The PDK used here is ASAP7 with modified .lib files: the timing, capacitance and power values were changed, while the .lef, .gds and wire RC files are unchanged. All results below are for the modified .lib, and differ from what the original PDK gives.

[config.mk]
export PLATFORM = asap7
export DESIGN_NAME = pipeline_stall_ctrl
export DESIGN_NICKNAME = d
export VERILOG_FILES = /design/src/rtl/pipeline_stall_ctrl_pkg.sv /design/src/rtl/pipeline_stall_ctrl_sat_counter32.sv /design/src/rtl/pipeline_stall_ctrl.sv
export SDC_FILE = /design/constraint.sdc
export NUM_CORES = 1
export LEC_CHECK = 0
export BUFFER_PORTS_ARGS = -buffer_cell BUFx4_ASAP7_75t_R
export CAP_MARGIN = 0
export CORE_AREA = 3 3 9.1 15.2
export CORNER = WC
export DETAILED_ROUTE_END_ITERATION = 12
export DIE_AREA = 0 0 12.1 18.2
export PLACE_DENSITY = 0.81
export REMOVE_ABC_BUFFERS = 1
export SLEW_MARGIN = 0
export SYNTH_ARGS = -nofsm -noshare
export SYNTH_HDL_FRONTEND = slang
export SYNTH_SLANG_ARGS = --single-unit
export WC_NLDM_LIB_FILES = /design/modified/asap7sc7p5t_AO_RVT_SS_nldm_211120.lib /design/modified/asap7sc7p5t_INVBUF_RVT_SS_nldm_220122.lib /design/modified/asap7sc7p5t_OA_RVT_SS_nldm_211120.lib /design/modified/asap7sc7p5t_SIMPLE_RVT_SS_nldm_211120.lib /design/modified/asap7sc7p5t_SEQ_RVT_SS_nldm_220123.lib
[constraint.sdc]
# times in ps, capacitances in fF
create_clock -name clk -period 579 [get_ports clk]
set_clock_uncertainty 15 [all_clocks]
set_input_delay 86.85 -clock clk [delete_from_list [all_inputs] [get_ports clk]]
set_output_delay 86.85 -clock clk [all_outputs]
set_load 5 [all_outputs]
[src/rtl/pipeline_stall_ctrl_pkg.sv]
// Shared processor constants for the stall/flush controller: decode fields,
// FSM encoding and the multdiv watchdog limit.
package pipeline_stall_ctrl_pkg;

   localparam logic [4:0] OPC_ALU   = 5'b00000;
   localparam logic [4:0] ALUOP_MUL = 5'b00110;
   localparam logic [4:0] ALUOP_DIV = 5'b00111;

   localparam logic [0:0] ST_IDLE    = 1'b0;
   localparam logic [0:0] ST_MD_WAIT = 1'b1;

   localparam int         MD_CNT_W      = 6;
   localparam logic [5:0] MD_TIMEOUT_LIM = 6'd63;

   function automatic logic isMulDiv(input logic [4:0] opcode, input logic [4:0] aluop);
      return (opcode == OPC_ALU) && ((aluop == ALUOP_MUL) || (aluop == ALUOP_DIV));
   endfunction

endpackage

[src/rtl/pipeline_stall_ctrl_sat_counter32.sv]
// 32-bit up-counter that sticks at all-ones instead of wrapping.
module sat_counter32 (
   input  logic        clk,
   input  logic        rst_n,
   input  logic        inc,
   output logic [31:0] count
);

   always_ff @(posedge clk or negedge rst_n) begin
      if (!rst_n) begin
         count <= '0;
      end else if (inc && (count != 32'hFFFF_FFFF)) begin
         count <= count + 32'd1;
      end
   end

endmodule

[src/rtl/pipeline_stall_ctrl.sv]
// Pipeline hazard controller: multdiv interlock with watchdog, branch flush
// and load-use bubble insertion, plus a saturating stall-cycle counter.
//
//  state      | meaning
//  -----------+-----------------------------------------------------------
//  ST_IDLE    | normal flow; resolves multdiv start > branch flush > load-use
//  ST_MD_WAIT | multdiv in flight; pipeline frozen until ready or watchdog
module pipeline_stall_ctrl
   import pipeline_stall_ctrl_pkg::*;
(
   input  logic        clk,
   input  logic        rst_n,
   input  logic        load_use_stall,
   input  logic [4:0]  dx_opcode,
   input  logic [4:0]  dx_aluop,
   input  logic        branch_taken,
   input  logic        md_result_rdy,
   output logic        pc_en,
   output logic        fd_en,
   output logic        dx_en,
   output logic        fd_flush,
   output logic        dx_bubble,
   output logic        md_start_mult,
   output logic        md_start_div,
   output logic        md_busy,
   output logic        md_timeout,
   output logic [31:0] stall_count
);

   logic [0:0]          state;
   logic [0:0]          nextState;
   logic [MD_CNT_W-1:0] mdCnt;
   logic                dxIsMd;
   logic                timeoutHit;
   logic                startMult;
   logic                startDiv;

   assign dxIsMd = isMulDiv(dx_opcode, dx_aluop);

   always_comb begin
      nextState  = state;
      pc_en      = 1'b1;
      fd_en      = 1'b1;
      dx_en      = 1'b1;
      fd_flush   = 1'b0;
      dx_bubble  = 1'b0;
      startMult  = 1'b0;
      startDiv   = 1'b0;
      timeoutHit = 1'b0;
      case (state)
         ST_IDLE: begin
            if (dxIsMd) begin
               pc_en     = 1'b0;
               fd_en     = 1'b0;
               dx_en     = 1'b0;
               startMult = (dx_aluop == ALUOP_MUL);
               startDiv  = (dx_aluop == ALUOP_DIV);
               nextState = ST_MD_WAIT;
            end else if (branch_taken) begin
               fd_flush  = 1'b1;
               dx_bubble = 1'b1;
            end else if (load_use_stall) begin
               pc_en     = 1'b0;
               fd_en     = 1'b0;
               dx_bubble = 1'b1;
            end
         end
         ST_MD_WAIT: begin
            if (md_result_rdy) begin
               nextState = ST_IDLE;
            end else if (mdCnt == MD_TIMEOUT_LIM) begin
               // Watchdog: let the stuck instruction drain rather than hang the core.
               timeoutHit = 1'b1;
               nextState  = ST_IDLE;
            end else begin
               pc_en = 1'b0;
               fd_en = 1'b0;
               dx_en = 1'b0;
            end
         end
         default: nextState = ST_IDLE;
      endcase
   end

   // Start pulses are decoded from DX combinationally, so mask them while reset is held.
   assign md_start_mult = startMult & rst_n;
   assign md_start_div  = startDiv & rst_n;
   assign md_busy       = (state == ST_MD_WAIT);

   always_ff @(posedge clk or negedge rst_n) begin
      if (!rst_n) begin
         state      <= ST_IDLE;
         mdCnt      <= '0;
         md_timeout <= 1'b0;
      end else begin
         state <= nextState;
         if (state == ST_IDLE) begin
            mdCnt <= '0;
         end else begin
            mdCnt <= mdCnt + 1'b1;
         end
         if (timeoutHit) begin
            md_timeout <= 1'b1;
         end
      end
   end

   sat_counter32 u_stallCnt (
      .clk   (clk),
      .rst_n (rst_n),
      .inc   (~pc_en),
      .count (stall_count)
   );

endmodule

[asap7_excerpts/config.mk]
# Some lines of asap7/config.mk
# The design's config.mk overrides what is set with ?=.
export DONT_USE_CELLS          = *x1p*_ASAP7* *xp*_ASAP7*
export DONT_USE_CELLS          += SDF* ICG*
export PLACE_DENSITY ?= 0.60
export MIN_ROUTING_LAYER       ?= M2
export MIN_CLK_ROUTING_LAYER   ?= M4
export MAX_ROUTING_LAYER       ?= M7
[asap7_excerpts/tech.lef]
# Some lines of asap7/lef/asap7_tech_1x_201209.lef
LAYER M1
  TYPE ROUTING ;
  DIRECTION VERTICAL ;
  PITCH 0.036 ;
  WIDTH 0.018 ;
END M1
LAYER M2
  TYPE ROUTING ;
  DIRECTION HORIZONTAL ;
  WIDTH 0.018 ;
  PITCH 0.045 0.036 ;
END M2
LAYER M3
  TYPE ROUTING ;
  DIRECTION VERTICAL ;
  PITCH 0.036 ;
  WIDTH 0.018 ;
END M3
LAYER M4
  TYPE ROUTING ;
  DIRECTION HORIZONTAL ;
  PITCH 0.048 ;
  WIDTH 0.024 ;
END M4
LAYER M5
  TYPE ROUTING ;
  DIRECTION VERTICAL ;
  PITCH 0.048 ;
  WIDTH 0.024 ;
END M5
LAYER M6
  TYPE ROUTING ;
  DIRECTION HORIZONTAL ;
  PITCH 0.064 ;
  WIDTH 0.032 ;
END M6
LAYER M7
  TYPE ROUTING ;
  DIRECTION VERTICAL ;
  PITCH 0.064 ;
  WIDTH 0.032 ;
  TYPE ROUTING ;
  DIRECTION VERTICAL ;
END M7
# Some lines of asap7/lef/asap7sc7p5t_28_R_1x_220121a.lef
SITE asap7sc7p5t
  CLASS CORE ;
  SIZE 0.054 BY 0.270 ;
END asap7sc7p5t
[asap7_excerpts/setRC.tcl]
# Some lines of asap7/setRC.tcl
# kohm/um and fF/um, for estimates until the routed wires are extracted.
set_layer_rc -layer M2 -resistance 4.62311E-02 -capacitance 1.84542E-01
set_layer_rc -layer M3 -resistance 3.63251E-02 -capacitance 1.53955E-01
set_layer_rc -layer M4 -resistance 2.03083E-02 -capacitance 1.89434E-01
set_layer_rc -layer M5 -resistance 1.93005E-02 -capacitance 1.71593E-01
set_layer_rc -layer M6 -resistance 1.18619E-02 -capacitance 1.76146E-01
set_layer_rc -layer M7 -resistance 1.25311E-02 -capacitance 1.47030E-01
set_wire_rc -signal -resistance 3.23151E-02 -capacitance 1.73323E-01
set_wire_rc -clock -resistance 5.13971E-02 -capacitance 1.44549E-01
[asap7_excerpts/modified/cells.lib]
/* modified .lib: these are not the original PDK's values */
/* Excerpt of the modified library that the flow read. It holds, for a selection of cell families,
   the type with the most total area after synthesis of the first run. Some cells of the worst setup
   path after synthesis of the first run are included. Delay tables are given for some arcs of that
   path, cut to the rows and columns near its slews and loads. Where several tables fit an arc's
   edges, the slowest sets its delay; tables that set no delay on this path are left out. Further
   tables are examples, with their first few index points only. Units and nominal conditions, the
   same in each file, are given once. Everything else is left out. */
/* /design/modified/asap7sc7p5t_AO_RVT_SS_nldm_211120.lib (modified) */
library (asap7sc7p5t_AO_RVT_SS_nldm_211120) {
  delay_model : table_lookup;
  capacitive_load_unit (1,ff);
  leakage_power_unit : "1pW";
  time_unit : "1ps";
  voltage_unit : "1V";
  input_threshold_pct_fall : 50;
  input_threshold_pct_rise : 50;
  nom_voltage : 0.63;
  output_threshold_pct_fall : 50;
  output_threshold_pct_rise : 50;
  slew_lower_threshold_pct_fall : 10;
  slew_lower_threshold_pct_rise : 10;
  slew_upper_threshold_pct_fall : 90;
  slew_upper_threshold_pct_rise : 90;
  lu_table_template (delay_template_7x7_x1) {
    variable_1 : input_net_transition;
    variable_2 : total_output_net_capacitance;
  }
  cell (AO21x1_ASAP7_75t_R) {
    area : 0.08748;
    leakage_power () {
      value : 1084.99;
    }
    pin (Y) {
      direction : output;
      function : "(A1 * A2) + (B)";
      timing () {
        related_pin : "A1";
        timing_sense : positive_unate;
        timing_type : combinational;
        cell_rise (delay_template_7x7_x1) {
          index_1 ("5, 10");
          index_2 ("0.72, 1.44");
          values ( \
            "30.9083, 37.4854", \
            "32.49, 39.071" \
          );
        }
      }
    }
    pin (A1) {
      direction : input;
      capacitance : 0.565957;
      rise_capacitance : 0.565957;
      fall_capacitance : 0.557766;
    }
    pin (A2) {
      direction : input;
      capacitance : 0.581077;
      rise_capacitance : 0.580815;
      fall_capacitance : 0.581077;
    }
    pin (B) {
      direction : input;
      capacitance : 0.582055;
      rise_capacitance : 0.577875;
      fall_capacitance : 0.582055;
    }
  }
}
/* /design/modified/asap7sc7p5t_INVBUF_RVT_SS_nldm_220122.lib (modified) */
library (asap7sc7p5t_INVBUF_RVT_SS_nldm_211120) {
  lu_table_template (delay_template_7x7_x1) {
    variable_1 : input_net_transition;
    variable_2 : total_output_net_capacitance;
  }
  cell (BUFx6f_ASAP7_75t_R) {
    area : 0.1458;
    leakage_power () {
      value : 6506.37;
    }
    pin (Y) {
      direction : output;
      function : "A";
      timing () {
        related_pin : "A";
        timing_sense : positive_unate;
        timing_type : combinational;
        cell_rise (delay_template_7x7_x1) {
          index_1 ("20, 40, 80");
          index_2 ("5.76, 11.52, 23.04");
          values ( \
            "22.0864, 27.0175, 36.4178", \
            "26.9446, 31.9467, 41.3403", \
            "33.9586, 39.0317, 48.4622" \
          );
        }
      }
    }
    pin (A) {
      direction : input;
      capacitance : 1.42143;
      rise_capacitance : 1.42143;
      fall_capacitance : 1.41989;
    }
  }
  cell (INVx1_ASAP7_75t_R) {
    area : 0.04374;
    leakage_power () {
      value : 735.444;
    }
    pin (Y) {
      direction : output;
      function : "!A";
      timing () {
        related_pin : "A";
        timing_sense : negative_unate;
        timing_type : combinational;
        cell_rise (delay_template_7x7_x1) {
          index_1 ("5, 10, 20");
          index_2 ("0.72, 1.44");
          values ( \
            "12.3207, 18.1329", \
            "14.5148, 20.3671", \
            "18.8604, 24.8357" \
          );
        }
      }
    }
    pin (A) {
      direction : input;
      capacitance : 0.706095;
      rise_capacitance : 0.706095;
      fall_capacitance : 0.705297;
    }
  }
}
/* /design/modified/asap7sc7p5t_OA_RVT_SS_nldm_211120.lib (modified) */
library (asap7sc7p5t_OA_RVT_SS_nldm_211120) {
  lu_table_template (delay_template_7x7_x1) {
    variable_1 : input_net_transition;
    variable_2 : total_output_net_capacitance;
  }
  cell (OAI21x1_ASAP7_75t_R) {
    area : 0.11664;
    leakage_power () {
      value : 2252.87;
    }
    pin (Y) {
      direction : output;
      function : "(!A1 * !A2) + (!B)";
      timing () {
        related_pin : "B";
        timing_sense : negative_unate;
        timing_type : combinational;
        when : "(!A1 * A2)";
        cell_rise (delay_template_7x7_x1) {
          index_1 ("40, 80");
          index_2 ("2.88, 5.76");
          values ( \
            "20.6478, 27.9645", \
            "27.7841, 37.9138" \
          );
        }
      }
    }
    pin (A1) {
      direction : input;
      capacitance : 1.30586;
      rise_capacitance : 1.30586;
      fall_capacitance : 1.29347;
    }
    pin (A2) {
      direction : input;
      capacitance : 1.11045;
      rise_capacitance : 1.11045;
      fall_capacitance : 1.10807;
    }
    pin (B) {
      direction : input;
      capacitance : 1.4828;
      rise_capacitance : 1.48163;
      fall_capacitance : 1.4828;
    }
  }
}
/* /design/modified/asap7sc7p5t_SIMPLE_RVT_SS_nldm_211120.lib (modified) */
library (asap7sc7p5t_SIMPLE_RVT_SS_nldm_211120) {
  lu_table_template (delay_template_7x7_x1) {
    variable_1 : input_net_transition;
    variable_2 : total_output_net_capacitance;
  }
  power_lut_template (power_template_7x7_x1) {
    variable_1 : input_transition_time;
    variable_2 : total_output_net_capacitance;
  }
  cell (AND2x2_ASAP7_75t_R) {
    area : 0.08748;
    leakage_power () {
      value : 2055.2;
    }
    pin (Y) {
      direction : output;
      function : "(A * B)";
      timing () {
        related_pin : "A";
        timing_sense : positive_unate;
        timing_type : combinational;
        cell_rise (delay_template_7x7_x1) {
          index_1 ("5, 10, 20");
          index_2 ("1.44, 2.88");
          values ( \
            "24.6485, 29.5908", \
            "25.8906, 30.8305", \
            "28.1724, 33.0969" \
          );
        }
      }
    }
    pin (A) {
      direction : input;
      capacitance : 0.53252;
      rise_capacitance : 0.53252;
      fall_capacitance : 0.520213;
    }
    pin (B) {
      direction : input;
      capacitance : 0.583562;
      rise_capacitance : 0.582967;
      fall_capacitance : 0.583562;
    }
  }
  cell (NAND2x1_ASAP7_75t_R) {
    area : 0.08748;
    leakage_power () {
      value : 775.124;
    }
    pin (Y) {
      direction : output;
      function : "(!A) + (!B)";
      timing () {
        related_pin : "A";
        timing_sense : negative_unate;
        timing_type : combinational;
        cell_rise (delay_template_7x7_x1) {
          index_1 ("5, 10, 20");
          index_2 ("0.72, 1.44");
          values ( \
            "10.7183, 14.1169", \
            "11.8956, 15.3234", \
            "14.4288, 17.8358" \
          );
        }
      }
    }
    pin (A) {
      direction : input;
      capacitance : 1.00814;
      rise_capacitance : 1.00814;
      fall_capacitance : 0.972738;
    }
    pin (B) {
      direction : input;
      capacitance : 1.00764;
      rise_capacitance : 1.00754;
      fall_capacitance : 1.00764;
    }
  }
  cell (NOR2x1_ASAP7_75t_R) {
    area : 0.08748;
    leakage_power () {
      value : 933.246;
    }
    pin (Y) {
      direction : output;
      function : "(!A * !B)";
      timing () {
        related_pin : "A";
        timing_sense : negative_unate;
        timing_type : combinational;
        cell_rise (delay_template_7x7_x1) {
          index_1 ("5, 10, 20");
          index_2 ("0.72, 1.44, 2.88");
          values ( \
            "12.1319, 16.1775, 24.1803", \
            "13.5518, 17.6274, 25.6632", \
            "16.0099, 20.116, 28.2006" \
          );
        }
      }
    }
    pin (A) {
      direction : input;
      capacitance : 0.921401;
      rise_capacitance : 0.89483;
      fall_capacitance : 0.921401;
    }
    pin (B) {
      direction : input;
      capacitance : 0.936541;
      rise_capacitance : 0.936541;
      fall_capacitance : 0.934852;
    }
  }
  cell (OR3x1_ASAP7_75t_R) {
    area : 0.08748;
    pin (Y) {
      direction : output;
      function : "(A) + (B) + (C)";
      timing () {
        related_pin : "B";
        timing_sense : positive_unate;
        timing_type : combinational;
        cell_fall (delay_template_7x7_x1) {
          index_1 ("40, 80");
          index_2 ("1.44, 2.88");
          values ( \
            "67.7178, 78.6856", \
            "77.1375, 88.4981" \
          );
        }
      }
    }
    pin (A) {
      direction : input;
      capacitance : 0.61508;
      rise_capacitance : 0.61508;
      fall_capacitance : 0.614252;
    }
    pin (B) {
      direction : input;
      capacitance : 0.572211;
      rise_capacitance : 0.564826;
      fall_capacitance : 0.572211;
    }
    pin (C) {
      direction : input;
      capacitance : 0.572795;
      rise_capacitance : 0.562789;
      fall_capacitance : 0.572795;
    }
  }
  cell (OR3x2_ASAP7_75t_R) {
    area : 0.10206;
    pin (Y) {
      direction : output;
      function : "(A) + (B) + (C)";
      timing () {
        related_pin : "C";
        timing_sense : positive_unate;
        timing_type : combinational;
        cell_rise (delay_template_7x7_x1) {
          index_1 ("5, 10, 20");
          index_2 ("1.44, 2.88, 5.76");
          values ( \
            "28.406, 34.8358, 46.5784", \
            "30.5455, 36.9061, 48.6713", \
            "35.1393, 41.4743, 53.2281" \
          );
        }
      }
    }
    pin (A) {
      direction : input;
      capacitance : 0.615709;
      rise_capacitance : 0.615709;
      fall_capacitance : 0.614631;
    }
    pin (B) {
      direction : input;
      capacitance : 0.569811;
      rise_capacitance : 0.561817;
      fall_capacitance : 0.569811;
    }
    pin (C) {
      direction : input;
      capacitance : 0.602892;
      rise_capacitance : 0.593401;
      fall_capacitance : 0.602892;
    }
  }
  cell (OR4x1_ASAP7_75t_R) {
    area : 0.10206;
    leakage_power () {
      value : 1311.85;
    }
    pin (Y) {
      direction : output;
      function : "(A) + (B) + (C) + (D)";
      internal_power () {
        related_pin : "D";
        rise_power (power_template_7x7_x1) {
          index_1 ("5, 10");
          index_2 ("0.72, 1.44, 2.88");
          values ( \
            "0.0948471, 0.0981409, 0.100838", \
            "0.0927179, 0.0959368, 0.0988051" \
          );
        }
      }
    }
    pin (A) {
      direction : input;
      capacitance : 0.620467;
      rise_capacitance : 0.620467;
      fall_capacitance : 0.61731;
    }
    pin (B) {
      direction : input;
      capacitance : 0.571066;
      rise_capacitance : 0.563899;
      fall_capacitance : 0.571066;
    }
    pin (C) {
      direction : input;
      capacitance : 0.566555;
      rise_capacitance : 0.557701;
      fall_capacitance : 0.566555;
    }
    pin (D) {
      direction : input;
      capacitance : 0.58794;
      rise_capacitance : 0.577126;
      fall_capacitance : 0.58794;
    }
  }
  cell (OR5x1_ASAP7_75t_R) {
    area : 0.11664;
    pin (Y) {
      direction : output;
      function : "(A) + (B) + (C) + (D) + (E)";
      timing () {
        related_pin : "E";
        timing_sense : positive_unate;
        timing_type : combinational;
        cell_fall (delay_template_7x7_x1) {
          index_1 ("80, 160");
          index_2 ("1.44, 2.88, 5.76");
          values ( \
            "108.609, 122.223, 144.285", \
            "116.531, 130.635, 153.228" \
          );
        }
      }
    }
    pin (A) {
      direction : input;
      capacitance : 0.541025;
      rise_capacitance : 0.541025;
      fall_capacitance : 0.538693;
    }
    pin (B) {
      direction : input;
      capacitance : 0.486908;
      rise_capacitance : 0.479923;
      fall_capacitance : 0.486908;
    }
    pin (C) {
      direction : input;
      capacitance : 0.485177;
      rise_capacitance : 0.476085;
      fall_capacitance : 0.485177;
    }
    pin (D) {
      direction : input;
      capacitance : 0.486611;
      rise_capacitance : 0.475901;
      fall_capacitance : 0.486611;
    }
    pin (E) {
      direction : input;
      capacitance : 0.52827;
      rise_capacitance : 0.516453;
      fall_capacitance : 0.52827;
    }
  }
  cell (TIEHIx1_ASAP7_75t_R) {
    area : 0.04374;
    leakage_power () {
      value : 1.32037;
    }
    pin (H) {
      direction : output;
      function : "1";
    }
  }
  cell (XNOR2x1_ASAP7_75t_R) {
    area : 0.17496;
    leakage_power () {
      value : 2758.61;
    }
    pin (Y) {
      direction : output;
      function : "(A * B) + (!A * !B)";
      timing () {
        related_pin : "B";
        timing_sense : positive_unate;
        timing_type : combinational;
        when : "A";
        cell_rise (delay_template_7x7_x1) {
          index_1 ("20, 40");
          index_2 ("0.72, 1.44");
          values ( \
            "32.9695, 36.3434", \
            "37.9767, 41.314" \
          );
        }
      }
      internal_power () {
        related_pin : "B";
        when : "!A";
        rise_power (power_template_7x7_x1) {
          index_1 ("5, 10, 20");
          index_2 ("0.72, 1.44");
          values ( \
            "0.192515, 0.193207", \
            "0.190358, 0.191022", \
            "0.188227, 0.189252" \
          );
        }
      }
    }
    pin (A) {
      direction : input;
      capacitance : 1.23986;
      rise_capacitance : 1.22922;
      fall_capacitance : 1.23986;
    }
    pin (B) {
      direction : input;
      capacitance : 1.24771;
      rise_capacitance : 1.24258;
      fall_capacitance : 1.24771;
    }
  }
}
/* /design/modified/asap7sc7p5t_SEQ_RVT_SS_nldm_220123.lib (modified) */
library (asap7sc7p5t_SEQ_RVT_SS_nldm_220123) {
  lu_table_template (delay_template_7x7) {
    variable_1 : input_net_transition;
    variable_2 : total_output_net_capacitance;
  }
  power_lut_template (passive_power_template_7x1) {
    variable_1 : input_transition_time;
  }
  cell (DFFASRHQNx1_ASAP7_75t_R) {
    area : 0.37908;
    leakage_power () {
      value : 4164.57;
    }
    pin (QN) {
      direction : output;
      function : "IQN";
      timing () {
        related_pin : "CLK";
        timing_sense : non_unate;
        timing_type : rising_edge;
        cell_fall (delay_template_7x7) {
          index_1 ("5, 10");
          index_2 ("1.44, 2.88, 5.76");
          values ( \
            "111.226, 128.829, 154.311", \
            "113.524, 131.13, 156.595" \
          );
        }
      }
    }
    pin (CLK) {
      direction : input;
      capacitance : 0.525118;
      rise_capacitance : 0.525118;
      fall_capacitance : 0.524409;
      internal_power () {
        when : "(!D * !RESETN * !SETN * !QN)";
        rise_power (passive_power_template_7x1) {
          index_1 ("5, 10, 20");
          values ( \
            "0.159201, 0.158022, 0.156155" \
          );
        }
      }
    }
    pin (D) {
      direction : input;
      capacitance : 0.638651;
      rise_capacitance : 0.638651;
      fall_capacitance : 0.631249;
    }
    pin (RESETN) {
      direction : input;
      capacitance : 0.85187;
      rise_capacitance : 0.85187;
      fall_capacitance : 0.84829;
    }
    pin (SETN) {
      direction : input;
      capacitance : 1.24196;
      rise_capacitance : 1.24196;
      fall_capacitance : 1.24134;
    }
    ff (IQN,IQNN) {
      clear : "!SETN";
      clocked_on : "CLK";
      next_state : "!D";
      preset : "!RESETN";
    }
  }
}
Results with the modified .lib:
==> Cells and area after synthesis of the first run, for the excerpt's cell types <==
{ "synth_cell_usage": {"columns": ["cell", "n", "total_area_um2"], "rows": [
  ["DFFASRHQNx1", 40, 15.163],
  ["XNOR2x1", 22, 3.849],
  ["OR4x1", 24, 2.449],
  ["INVx1", 39, 1.706],
  ["OR5x1", 9, 1.050],
  ["AND2x2", 10, 0.875],
  ["NOR2x1", 8, 0.700],
  ["OAI21x1", 6, 0.700],
  ["OR3x1", 8, 0.700],
  ["OR3x2", 3, 0.306],
  ["BUFx6f", 2, 0.292],
  ["NAND2x1", 3, 0.262],
  ["AO21x1", 2, 0.175],
  ["TIEHIx1", 1, 0.044],
  ["other types (10)", 32, 3.353],
  ["all cells", 209, 31.624]
]} }

==> Slew, load and delay along the worst setup path after synthesis of the first run <==
OpenSTA, ideal clock, no wires.
{ "synth_launch": {"path_type": "register to register", "launch_clock_arrival_ps": 0.0} }
{ "synth_arcs": {"columns": ["cell", "pins", "edges", "input_slew_ps", "fanout", "output_load_fF", "cell_delay_ps"], "rows": [
  ["DFFASRHQNx1", "CLK -> QN", "rise -> fall", 0.0, 6, 3.74, 134.2],
  ["OR5x1", "E -> Y", "fall -> fall", 84.5, 5, 3.55, 127.8],
  ["OR3x1", "B -> Y", "fall -> fall", 68.0, 4, 2.15, 79.8],
  ["OR5x1", "B -> Y", "fall -> fall", 41.4, 3, 2.61, 105.1],
  ["OAI21x1", "B -> Y", "fall -> rise", 57.3, 7, 5.39, 31.1],
  ["BUFx6f", "A -> Y", "rise -> rise", 66.0, 10, 7.83, 33.3],
  ["OR3x2", "C -> Y", "rise -> rise", 19.4, 2, 1.78, 36.4],
  ["XNOR2x1", "B -> Y", "rise -> rise", 25.8, 1, 0.64, 34.1]
]} }
{ "synth_capture": {"arrival_time_ps": 581.8, "t_required_ps": 512.1, "setup_slack_ps": -69.6} }

Results with the modified .lib:
==> results of run 1 <==
[final cells by class]
| type | count | share of cell area (%) |
|---|---|---|
| Clock buffer | 7 | 1.991 |
| Tap cell | 88 | 5.561 |
| Multi-Input combinational cell | 125 | 31.15 |
| Inverter | 39 | 3.697 |
| Timing Repair Buffer | 104 | 20.73 |
| Sequential cell | 40 | 32.86 |
| Clock inverter | 1 | 0.2212 |
| Tie cell | 40 | 3.791 |
[power groups by stage]
stage                     registers, mW  logic, mW  clock network (mW)
after floorplan                  0.0461     0.0276                   0
after global placement           0.0433     0.0573                   0
after detailed placement         0.0435     0.0577                   0
after CTS                        0.0426     0.0580              0.0549
after global routing             0.0429     0.0613              0.0569
final                            0.0426     0.0587              0.0543
[metrics by stage]
| stage | setup slack (ps) | hold WS (ps) | cells |
|---|---|---|---|
| after floorplan | -173.6 | 36.82 | 244 |
| after global placement | -13.80 | 80.11 | 425 |
| after detailed placement | -18.24 | 79.47 | 425 |
| after CTS | -15.34 | 7.312 | 440 |
| after global routing | -26.81 | 0.4880 | 444 |
| final | -14.36 | 0.4327 | 444 |
[registers in the layout (all words and copies together) (netlist names)]
register and count:
u_stallCnt.count 32, md_busy 1, mdCnt 6, md_timeout 1
[repair_timing]
| item | CTS | global route |
|---|---|---|
| endpoints found under the hold margin | 0 | 0 |
| endpoints found under the setup margin | 25 | 31 |
| setup buffers | 7 | 3 |
| gates resized for setup | 5 | 1 |
| pin swaps | 12 | 9 |
| cloned | 0 | 1 |
[Yosys cell counts]
master                   instances  area [sq um]
AND2x2_ASAP7_75t_R              10        0.8748
OR3x1_ASAP7_75t_R                8        0.6998
NAND2x1_ASAP7_75t_R              3        0.2624
XOR2x2_ASAP7_75t_R               2        0.3208
AO21x1_ASAP7_75t_R               2        0.1750
BUFx6f_ASAP7_75t_R               2        0.2916
NOR2x1_ASAP7_75t_R               8        0.6998
AND4x1_ASAP7_75t_R               2        0.2041
OA211x2_ASAP7_75t_R              4        0.4666
OA21x2_ASAP7_75t_R               3        0.3062
XNOR2x2_ASAP7_75t_R              2        0.3208
OR4x1_ASAP7_75t_R               24         2.449
DFFASRHQNx1_ASAP7_75t_R         40         15.16
OR5x1_ASAP7_75t_R                9         1.050
XNOR2x1_ASAP7_75t_R             22         3.849
TIEHIx1_ASAP7_75t_R              1       0.04374
OAI21x1_ASAP7_75t_R              6        0.6998
BUFx2_ASAP7_75t_R                2        0.1458
OR3x2_ASAP7_75t_R                3        0.3062
OR2x2_ASAP7_75t_R                7        0.6124
NOR3x1_ASAP7_75t_R               1        0.1604
AOI21x1_ASAP7_75t_R              1        0.1166
AND3x1_ASAP7_75t_R               8        0.6998
INVx1_ASAP7_75t_R               39         1.706
[cell families after synthesis]
| logic type | after synthesis | share of synthesized area [%] |
|---|---|---|
| AO/OA/AOI/OAI | 16 | 5.579 |
| other | 1 | 0.1383 |
| flip-flops | 40 | 47.95 |
| XOR/XNOR | 26 | 14.20 |
| AND/OR/NAND/NOR | 83 | 25.36 |
| buffers and inverters | 43 | 6.777 |
[worst min path at each step]
stage                     from                   end  slack [ps]  cells after the start
floorplan                rst_n              mdCnt[0]          37                      0
global placement    md_timeout            md_timeout          80                      1
detailed placement  md_timeout            md_timeout          79                      1
CTS                      rst_n  u_stallCnt.count[26]           7                      1
global route             rst_n  u_stallCnt.count[26]         0.5                      1
finish                   rst_n  u_stallCnt.count[26]         0.4                      1
[routing by layer]
| metal | GRT usage [%] | vias to the layer above | share of wire (%) |
|---|---|---|---|
| M1 | - | 920 | - |
| M2 | 6.339 | 1321 | 25 |
| M3 | 10.24 | 135 | 55 |
| M4 | 3.398 | 27 | 16 |
| M5 | 1.671 | 0 | 3.9 |
| M6 | 0 | 0 | 0 |
| M7 | 0 | - | 0 |
==> run summary, run 1 <==
The number of storage elements in the synthesis netlist was 40; the maximum ir drop on the vdd rail was 1.379 mV. The logs give 46.15 sq um for the final design area excluding fillers and 155.7 uW for the total power draw. The critical path runs through a total of 8 cells. For the core box area, the log shows 71.85 sq um. The flow ran to the end, but the final reports show violations. Maximum single-stage delay on the critical path: 125 ps. The clock network is responsible for 34.9% of the overall power. The clock drives 40 sinks. The number of antenna diodes in the final layout is 0.

The detailed-route via count came out at 2403. The root buffer cell chosen for the clock tree is BUFx4_ASAP7_75t_R. For this design the static power due to leakage is 618.0 nW. The synthesized area divided by synthesized cell count was 0.1513 sq um; the design internal power was 93.45 uW.

The top-level port count was 56; the power density relative to cell area was 3373 mW/mm^2. The run gives 47.95% as the post-synthesis sequential area ratio. Sum of buffers and inverters on the critical path: 2.

The run gives 1685 MHz as the maximum clock rate. TritonCTS built the clock tree. Number of global-route vias before repair: 2438. Across the whole layout, storage elements account for 15.16 sq um.

The min-delay analysis places its worst path in the category input pin to async pin. The count of unique library cells instantiated by Yosys is 24. The count of port buffers added during placement came out at 55.

The number of cell rows is 44. Capture point of the critical path: u_stallCnt.count[29]. After clock tree synthesis, the flow added hold-fix buffers numbering 0.

The logs give 0.5148 for the placer congestion estimate and -150.1 ps for the setup total negative slack. STA classifies the critical path startpoint as a register. Height of the die: 18.20 um. The layout cell share with drive strength beyond 1 was 40.45%. On the critical path the largest part of the delay comes from simple AND/OR/NAND/NOR gates.

The library cells used most frequently in the layout, excluding fill and tap cells, are BUFx4_ASAP7_75t_R (60), DFFASRHQNx1_ASAP7_75t_R (40), TIEHIx1_ASAP7_75t_R (40). The initial cell density of the core was 44.01%; the max-slew violation total from the final report was 0. The tools report the number of nets in the layout as 370.

The worst path in the final design needs a cycle of 593.4 ps, including I/O delays and setup. The worst setup path category was register to register. The detailed router put a total of 198 um of wire on M2. Per-cell via count in the routed design: 5.412. Compared with the post-synthesis result, the final layout area differs by 45.92%.

Setup repair after global routing could not meet its margin everywhere. For the final-layout fill cell count, the log shows 373. Register clock-pin slew on the reported worst setup and hold paths: 33 ps.

The worst register-to-register path ends at u_stallCnt.count[29]. The first global-routing pass estimated 1242 um of wire. The proportion of power drawn by combinational gates was 37.7%; the die outline area was 220.2 sq um. CTS built an H-tree with a depth of 2. The instance area at placement was 44.10 sq um. In the detailed route, the total length drawn on M4 is 125 um. The leftover overflow at the end of global routing came out at 0. Dividing the detail-routed wire length by the instance count gives 1.788 um. Of the total power, registers draw 27.4%. In this run the worst path has a maximum fanout of 5. The launch point of the worst reg-to-reg path is u_stallCnt.count[4]. The signal on the critical path passes through OR5x1 -> OR3x1 -> OR5x1 -> OAI21x1 -> BUFx6f -> BUFx6f -> OR4x1 -> XNOR2x1.

The remaining max-slew budget at the tightest pin is 54.65%, and the DRC marker count from the first detailed-route iteration is 27. The mapped netlist covers 31.62 sq um. The final worst setup slack came out at -14.36 ps. On the critical path, the stage with the largest delay is an instance of DFFASRHQNx1_ASAP7_75t_R. The proportion of total power due to net switching was 39.57%. The run gives 4.455% as the total routing resource utilization after global routing. The worst register-to-register path has a depth of 8. Entering global routing, the biggest net connects 43 pins. The count of yosys warnings during synthesis was 1; the slew at the pin closest to its max-slew limit was 145.1 ps. Cells fill 64.22% of the core in the end.

The number of clock buffers added by TritonCTS is 5. The detail route stage leaves a number of antenna-violating nets equal to 0. The tools report the worst-case register-to-register setup slack as -14 ps. The DRC violation count after routing was 0; the number of buffers between clock root and the deepest sink was 2. Detailed routing placed a total of 439 um of wire on M3. The instance count of the mapped netlist is 209, and the number of hold-slack violations in the final timing report is 0. The horizontal extent of the die is 12.10 um. The ratio of final minimum period to clock period works out to 102.5%.

The final reports fail on negative setup slack. The multi-input combinational cells in the finished layout cover a total of 14.38 sq um. For the arrival time at the worst endpoint, the log shows 602 ps. The library cell used most frequently in the layout, excluding fill and tap cells, is BUFx4_ASAP7_75t_R. The reported net switching power is 61.59 uW, and the critical path data required time is 588 ps. The tools report the number of setup violations in the final report as 20. Max-cap violations in this run came to 0. The worst setup path is captured at a register.

Clock latency on the worst-skew pair, taken at its later pin, is 64 ps. After detailed routing, the total wire length is 794 um. Number of search-and-repair iterations in the first detailed-routing pass: 3.

The run gives 655 um as the total half-perimeter wirelength after legalization and detailed placement. Critical path startpoint: u_stallCnt.count[4].
Note: power is estimated with default switching activity, not from simulation.
==> run 2: changes to the inputs <==
SKIP_CTS_REPAIR_TIMING = 1   (was unset)
Results with the modified .lib:
==> run summary, run 2 (same netlist as run 1, synthesis figures left out) <==
The run finished, with violations left. The final reports fail on negative setup slack. After floorplanning, the core was sized to cover 71.85 sq um. The clock network accounts for 34.8% of the total power.

The floorplan step set the die height to 18.20 um. The first global-routing pass estimated 1222 um of wire. The run gives 44 as the number of cell rows. The filler cells instantiated in the layout total 366. The kind of end point of the critical path was a register. The count of cells along the worst register-to-register path was 8; the design internal power was 93.64 uW. The worst register-to-register path begins at u_stallCnt.count[20].

56 I/O pins were placed. The number of H-tree levels is 2. The die covers 220.2 sq um. The tree is rooted in a BUFx4_ASAP7_75t_R. The clock passes through at most 2 buffers. The detailed-route via count came out at 2423. Counting flops per register, the top entry is u_stallCnt.count.

The total CTS buffers is 5. The register clock-pin slew on the reported worst setup and hold paths came out at 33 ps. The run gives 0 as the number of hold-slack violations in the final timing report. The ratio of final minimum period to clock period was 102.7%; the worst-case register-to-register setup slack was -16 ps. For the footprint of the flip-flops and latches, the log shows 15.16 sq um. TritonCTS built the clock tree. The tools report the area of combinational cells with multiple inputs as 14.38 sq um. The run gives 0 as the max-slew violation total from the final report. The logs give 121 um for the amount of wire on M4 after detailed routing and 0.5148 for the placer congestion estimate. The number of global-route vias before repair is 2402.

Setup repair after global routing could not meet its margin everywhere. The tools report the DRC violation count after routing as 0. In the final layout, the share of cells above drive strength 1 is 40.28%. In the detailed route, the total length drawn on M3 is 441 um.

The pre-antenna-repair detailed-routing pass consisted of 3 iterations. Once the floorplan was initialized, standard cells occupied 44.01% of the core. Using the TritonRoute via totals, the vias-per-cell ratio works out to 5.470.

For this design the static power due to leakage is 609.4 nW. The number of nets in the layout is 369, and the relative contribution of sequential cells to total power is 27.4%. Max-cap violations in this run came to 0. Summing internal, switching and leakage power gives 155.6 uW. In this run, placement finished with an instance count of 425. Subtracting the final worst setup slack from the clock period gives 594.8 ps. Summed over all nets, the switching power comes to 61.33 uW. Of the total power, combinational logic draws 37.8%. The count of nets left with antenna violations once routing finished came out at 0. Count of port buffers added during placement: 55. The most common cell after layout, fill and taps aside is BUFx4_ASAP7_75t_R. In this run the cell area measured after placement is 44.10 sq um. STA classifies the critical path startpoint as a register. The finished cells cover 45.97 sq um. 0 antenna diodes ended up in the layout. Dividing the detail-routed wire length by the instance count gives 1.797 um. For the pin with the worst max-slew slack, the measured transition is 146.6 ps.

The DRC marker count from the first detailed-route iteration is 46, and the clock sink count is 40. From left edge to right edge, the die measures 12.10 um. Entering global routing, the biggest net connects 43 pins.

The final hold slack was 0.3213 ps. Arrival time at the worst endpoint: 604 ps. The logs give 655 um for the total half-perimeter wirelength after legalization and detailed placement and 201 um for the routed length on M2. In the final layout, the registers with the most flip-flops are u_stallCnt.count (32), mdCnt (6). For this design the ratio of total power to cell area is 3384 mW/mm^2. Path class of the lowest-slack min-delay path: input pin to async pin. The maximum ir drop on the vdd rail is 1.376 mV, and the flip-flop count of the largest register, all copies and words added is 32.

Net switching is 39.42% of the power. Clock latency on the worst-skew pair, taken at its later pin, is 63 ps. For this run, the number of standard cells in the final layout without fillers is 443. For the final worst setup slack, the log shows -15.85 ps. Of all nets on the critical path, the largest fanout is 13.

The growth of design area from synthesis to finish works out to 45.37%. In the layout the commonest cells are BUFx4_ASAP7_75t_R (60), BUFx2_ASAP7_75t_R (41), DFFASRHQNx1_ASAP7_75t_R (40), TIEHIx1_ASAP7_75t_R (40), INVx1_ASAP7_75t_R (39). The leftover overflow at the end of global routing was 0; the routed wire length was 796 um. The maximum clock rate is 1681 MHz.

The critical path data required time was 588 ps. Measured against its own limit, the worst slew margin works out to 54.20%. For the number of setup violations in the final report, the log shows 22. For this run, the total global-route usage over all layers was measured as 4.396%. The critical path in this run is classified as register to register.

In this run the critical register-to-register path is captured at u_stallCnt.count[4].
==> run 2: cell types whose count changed in the layout (fill, tap and decap cells not counted), sizes merged <==
cell	previous run	this run
BUF	111	110
==> run 2: routing by layer <==
| metal | share of wire (%) | global-route usage, % | vias up |
|---|---|---|---|
| M7 | 0 | 0 | - |
| M2 | 25 | 6.339 | 1345 |
| M3 | 55 | 9.981 | 131 |
| M6 | 0 | 0 | 0 |
| M5 | 4.0 | 1.671 | 0 |
| M4 | 15 | 3.398 | 29 |
| M1 | - | - | 918 |
==> run 2: worst max path at each step <==
| stage | startpoint | end | slack (ps) | cells after the start |
|---|---|---|---|---|
| after global routing | u_stallCnt.count[4] | u_stallCnt.count[29] | -27 | 8 |
| after global placement | u_stallCnt.count[0] | u_stallCnt.count[28] | -14 | 7 |
| final | u_stallCnt.count[20] | u_stallCnt.count[4] | -16 | 8 |
| after detailed placement | u_stallCnt.count[0] | u_stallCnt.count[28] | -18 | 7 |
| after floorplan | u_stallCnt.count[0] | u_stallCnt.count[14] | -174 | 6 |
| after CTS | u_stallCnt.count[0] | u_stallCnt.count[14] | -21 | 7 |
==> run 2: metrics by stage <==
stage	setup slack, ps	setup TNS [ps]	utilization, %
after floorplan	-173.6	-4350	-
after global placement	-13.80	-120.8	61.38
after detailed placement	-18.24	-198.9	61.38
after CTS	-21.26	-267.2	62.80
after global routing	-26.59	-421.4	63.98
final	-15.85	-184.4	63.98
==> run 2: critical path: stages (launching register included) <==
cell                     delay (ps)
DFFASRHQNx1_ASAP7_75t_R         116
BUFx3_ASAP7_75t_R                31
OR4x1_ASAP7_75t_R                71
OR3x1_ASAP7_75t_R                67
OR5x1_ASAP7_75t_R               110
OAI21x1_ASAP7_75t_R              27
BUFx6f_ASAP7_75t_R               32
OR5x1_ASAP7_75t_R                46
XNOR2x1_ASAP7_75t_R              37
==> run 2: layout make-up <==
type	count	share of cell area, %
Inverter	39	3.711
Tap cell	88	5.582
Sequential cell	40	32.98
Clock buffer	7	1.998
Timing Repair Buffer	103	20.43
Tie cell	40	3.806
Multi-Input combinational cell	125	31.27
Clock inverter	1	0.2220
==> run 2: power groups by stage <==
| stage | registers, mW | clock network [mW] | logic [mW] |
|---|---|---|---|
| floorplan | 0.0461 | 0 | 0.0276 |
| global placement | 0.0433 | 0 | 0.0573 |
| detailed placement | 0.0435 | 0 | 0.0577 |
| CTS | 0.0426 | 0.0549 | 0.0579 |
| global route | 0.0429 | 0.0569 | 0.0616 |
| finish | 0.0426 | 0.0542 | 0.0588 |
==> run 3: changes to the inputs <==
ABC_AREA = 1   (was unset)
CORE_AREA = 3 3 10 17.1   (was 3 3 9.1 15.2)
DIE_AREA = 0 0 13 20.1   (was 0 0 12.1 18.2)
PLACE_DENSITY = 0.8   (was 0.81)
Results with the modified .lib:
==> run summary, run 3 <==
Slew at the pin closest to its max-slew limit: 144.9 ps. Wires add up to 932 um. Together, buffers and inverters on the worst path number 2.

Counting flops and latches in the post-synthesis netlist gives 40. The run gives 56 as the top-level port count. Cells with a size suffix above 1 make up 24.54% of the layout. For this run the aggregate overflow at the end of global routing stands at 0. The maximum single-stage delay on the critical path is 160 ps, and the die outline area is 261.3 sq um. The count of unique library cells instantiated by Yosys was 23. The most used flip-flop cell after synthesis is DFFASRHQNx1_ASAP7_75t_R. The path class of the lowest-slack min-delay path is input pin to async pin. The count of cells in the finished layout, fillers not included, comes to 538. The total half-perimeter wirelength after legalization and detailed placement came out at 793.9 um. The kind of end point of the critical path was a register.

The cell area that synthesis handed to floorplanning was 42.84 sq um. For the finished layout, the period the worst path requires is 502.7 ps. Entering global routing, the biggest net connects 43 pins. The largest registers in the layout are u_stallCnt.count (32), mdCnt (6). STA puts the critical path data arrival time at 511 ps. The run gives 0 as the number of antenna repair diodes.

Once the floorplan was initialized, standard cells occupied 44.66% of the core. For the core box area, the log shows 95.92 sq um. The top cell type by area accounts for 35.40% of the synthesized area. The logs give 1989 MHz for the maximum clock rate and 2939 for the detailed-route via count.

The number of search-and-repair iterations in the first detailed-routing pass is 3, and the number of H-tree levels is 2. The worst setup path category was register to register. The run gives 35.40% as the post-synthesis sequential area ratio.

The logs give 61 ps for the clock network latency to the later pin of the worst-skew pair and 1474 um for the first-pass GRT wire length. TritonCTS built the clock tree. The total CTS buffers came out at 5.

In this run the deepest clock path goes through 2 buffers. The run gives 0 as the max-slew violation total from the final report. The post-detailed-route count of antenna-violating nets was 0; the register clock-pin slew on the reported worst setup and hold paths was 29 ps.

The per-cell via count in the routed design came out at 5.463. The multi-input combinational cells in the finished layout cover a total of 24.51 sq um. IR analysis of the VDD net gives a maximum drop of 1.089 mV. Setup violations remaining at the end of the flow were counted as 0. Summed over all failing endpoints, the final setup total negative slack is 0 ps. The power density relative to cell area is 2306 mW/mm^2. Yosys attributes the largest share of cell area to DFFASRHQNx1_ASAP7_75t_R (35%), NAND2x1_ASAP7_75t_R (17%), OAI21x1_ASAP7_75t_R (11%). From synthesis to final layout, the design area changed by 25.26%. The synthesized area divided by synthesized cell count is 0.1267 sq um. The wire length per cell came out at 1.732 um. In the post-synthesis netlist, the cell with the most instances is NAND2x1_ASAP7_75t_R. The run gives 54.72% as the remaining max-slew budget at the tightest pin.

The tools report the startpoint kind of the worst setup timing path as a register. Among all stages on the critical path, the largest delay is contributed by DFFASRHQNx1_ASAP7_75t_R. Data on the critical path is required at its endpoint by 587 ps.

Registers take 15.16 sq um. The count of port buffers added during placement came out at 55. After filler insertion, the fill cell instance count of the layout stands at 553. At the end of the flow, the number of nets in the layout was 451. Category of cells accounting for the largest share of critical-path delay: simple AND/OR/NAND/NOR gates. After detailed placement, the design holds a cell count of 531. Leaving out fill and tap cells, the most frequent cells in the layout are NAND2x1_ASAP7_75t_R (83), BUFx4_ASAP7_75t_R (60), INVx1_ASAP7_75t_R (53). In this run the static leakage power is 639.5 nW. For the clock sink count, the log shows 40.

Most repeated library cell on the critical path: NAND2x2_ASAP7_75t_R. Of all flip-flops after synthesis, the portion carrying an async set or reset was 100.0%. The register with the most flip-flops in the final layout is u_stallCnt.count. From left edge to right edge, the die measures 13 um. The flip-flop count of the largest register, all copies and words added was 32. The critical path goes through NOR2x2 -> NAND2x2 -> NOR2x2 -> NAND2x2 -> INVx2 -> NAND2x1 -> NAND2x2 -> BUFx5 -> NAND2x1 -> OAI21x1. Cells fill 55.94% of the core in the end. For this block, the initial DRC count from the detailed router was 52. Global routing used 4.438% of the available tracks across all layers. Counting instances in the post-synthesis netlist gives the leading cell types as NAND2x1_ASAP7_75t_R (83), INVx1_ASAP7_75t_R (53), NOR2x1_ASAP7_75t_R (51), DFFASRHQNx1_ASAP7_75t_R (40), OAI21x1_ASAP7_75t_R (40). The run gives 51 as the number of cell rows.

The most common cell after layout, fill and taps aside is NAND2x1_ASAP7_75t_R. The clock tree root buffer cell was BUFx4_ASAP7_75t_R. The tools report the number of hold-slack violations in the final timing report as 0. Dividing the final minimum period by the clock period gives 86.83%. The worst-path maximum fanout works out to 36. The DRC violation count after routing was 0; the count of max-cap constraint violations was 0. The flow ran to the end, and the final reports show no timing, DRC or antenna violations. Setup repair after global routing left no endpoint under its margin. Routability-driven placement finished with a final weighted congestion of 0.4996. Cell accounting for the most synthesized area: DFFASRHQNx1_ASAP7_75t_R. The number of global-route vias before repair was 3024.

Instance count of the mapped netlist: 338. The count of yosys warnings during synthesis was 1. The height of the die works out to 20.10 um.
run 3: cell count changes after synthesis, moves of 9 or more:
cell and change:
INVx1_ASAP7_75t_R +14, NAND2x1_ASAP7_75t_R +80, NAND3x1_ASAP7_75t_R +9, NOR2x1_ASAP7_75t_R +43, OAI21x1_ASAP7_75t_R +34, OR4x1_ASAP7_75t_R -24
OR5x1_ASAP7_75t_R -9, XNOR2x1_ASAP7_75t_R -22, XOR2x2_ASAP7_75t_R +18
run 3: stage by stage:
step                      total power, mW  instance area (sq um)  hold slack (ps)  worst slack [ps]
after floorplan                   0.06304                  43.86            36.82            0.9735
after global placement            0.07609                  52.79            89.64             89.01
after detailed placement          0.07672                  52.79            89.23             80.48
after CTS                          0.1253                  53.65            11.60             79.30
after global routing               0.1285                  53.65            10.18             61.50
final                              0.1237                  53.65            7.510             76.28
run 3: report_power, final:
group          internal (mW)  switching (mW)  total, mW
combinational         0.0150          0.0240     0.0395
sequential            0.0317         0.00419     0.0360
clock                 0.0248          0.0234     0.0482
total                 0.0715          0.0516      0.124
run 3: cell type report:
class	instances	share of cell area [%]
Clock buffer	7	1.603
Inverter	55	4.538
Multi-Input combinational cell	235	45.68
Sequential cell	40	28.26
Tap cell	102	5.543
Tie cell	40	3.261
Timing Repair Buffer	59	11.11
run 3: worst paths after layout:
kind                            slack [ps]  cells after the start                   end            startpoint
worst max register to register          76                     10   u_stallCnt.count[6]   u_stallCnt.count[0]
max in group asynchronous              488                      1              mdCnt[1]                 rst_n
worst max-delay path                    76                     10   u_stallCnt.count[6]   u_stallCnt.count[0]
min in group clk                        57                      3            md_timeout         md_result_rdy
worst min register to register          91                      1  u_stallCnt.count[31]  u_stallCnt.count[31]
worst min-delay path                     8                      1  u_stallCnt.count[20]                 rst_n
run 3: cell families (layout without fill, tap and decap cells):
group                  count (synthesis)  in the layout  synth area share, %
other                                  1             40               0.1021
AND/OR/NAND/NOR                      169            169                37.34
buffers and inverters                 62            121                7.284
flip-flops                            40             40                35.40
AO/OA/AOI/OAI                         45             45                12.01
XOR/XNOR                              21             21                7.862
run 3: per-layer routing:
| layer | GRT usage [%] | wire length [um] | vias up | part of all wire, % |
|---|---|---|---|---|
| M4 | 3.188 | 127 | 33 | 14 |
| M7 | 0 | 0 | - | 0 |
| M1 | - | - | 1172 | - |
| M3 | 10.70 | 541 | 127 | 58 |
| M6 | 0 | 0 | 0 | 0 |
| M5 | 1.264 | 30 | 0 | 3.2 |
| M2 | 6.168 | 233 | 1607 | 25 |
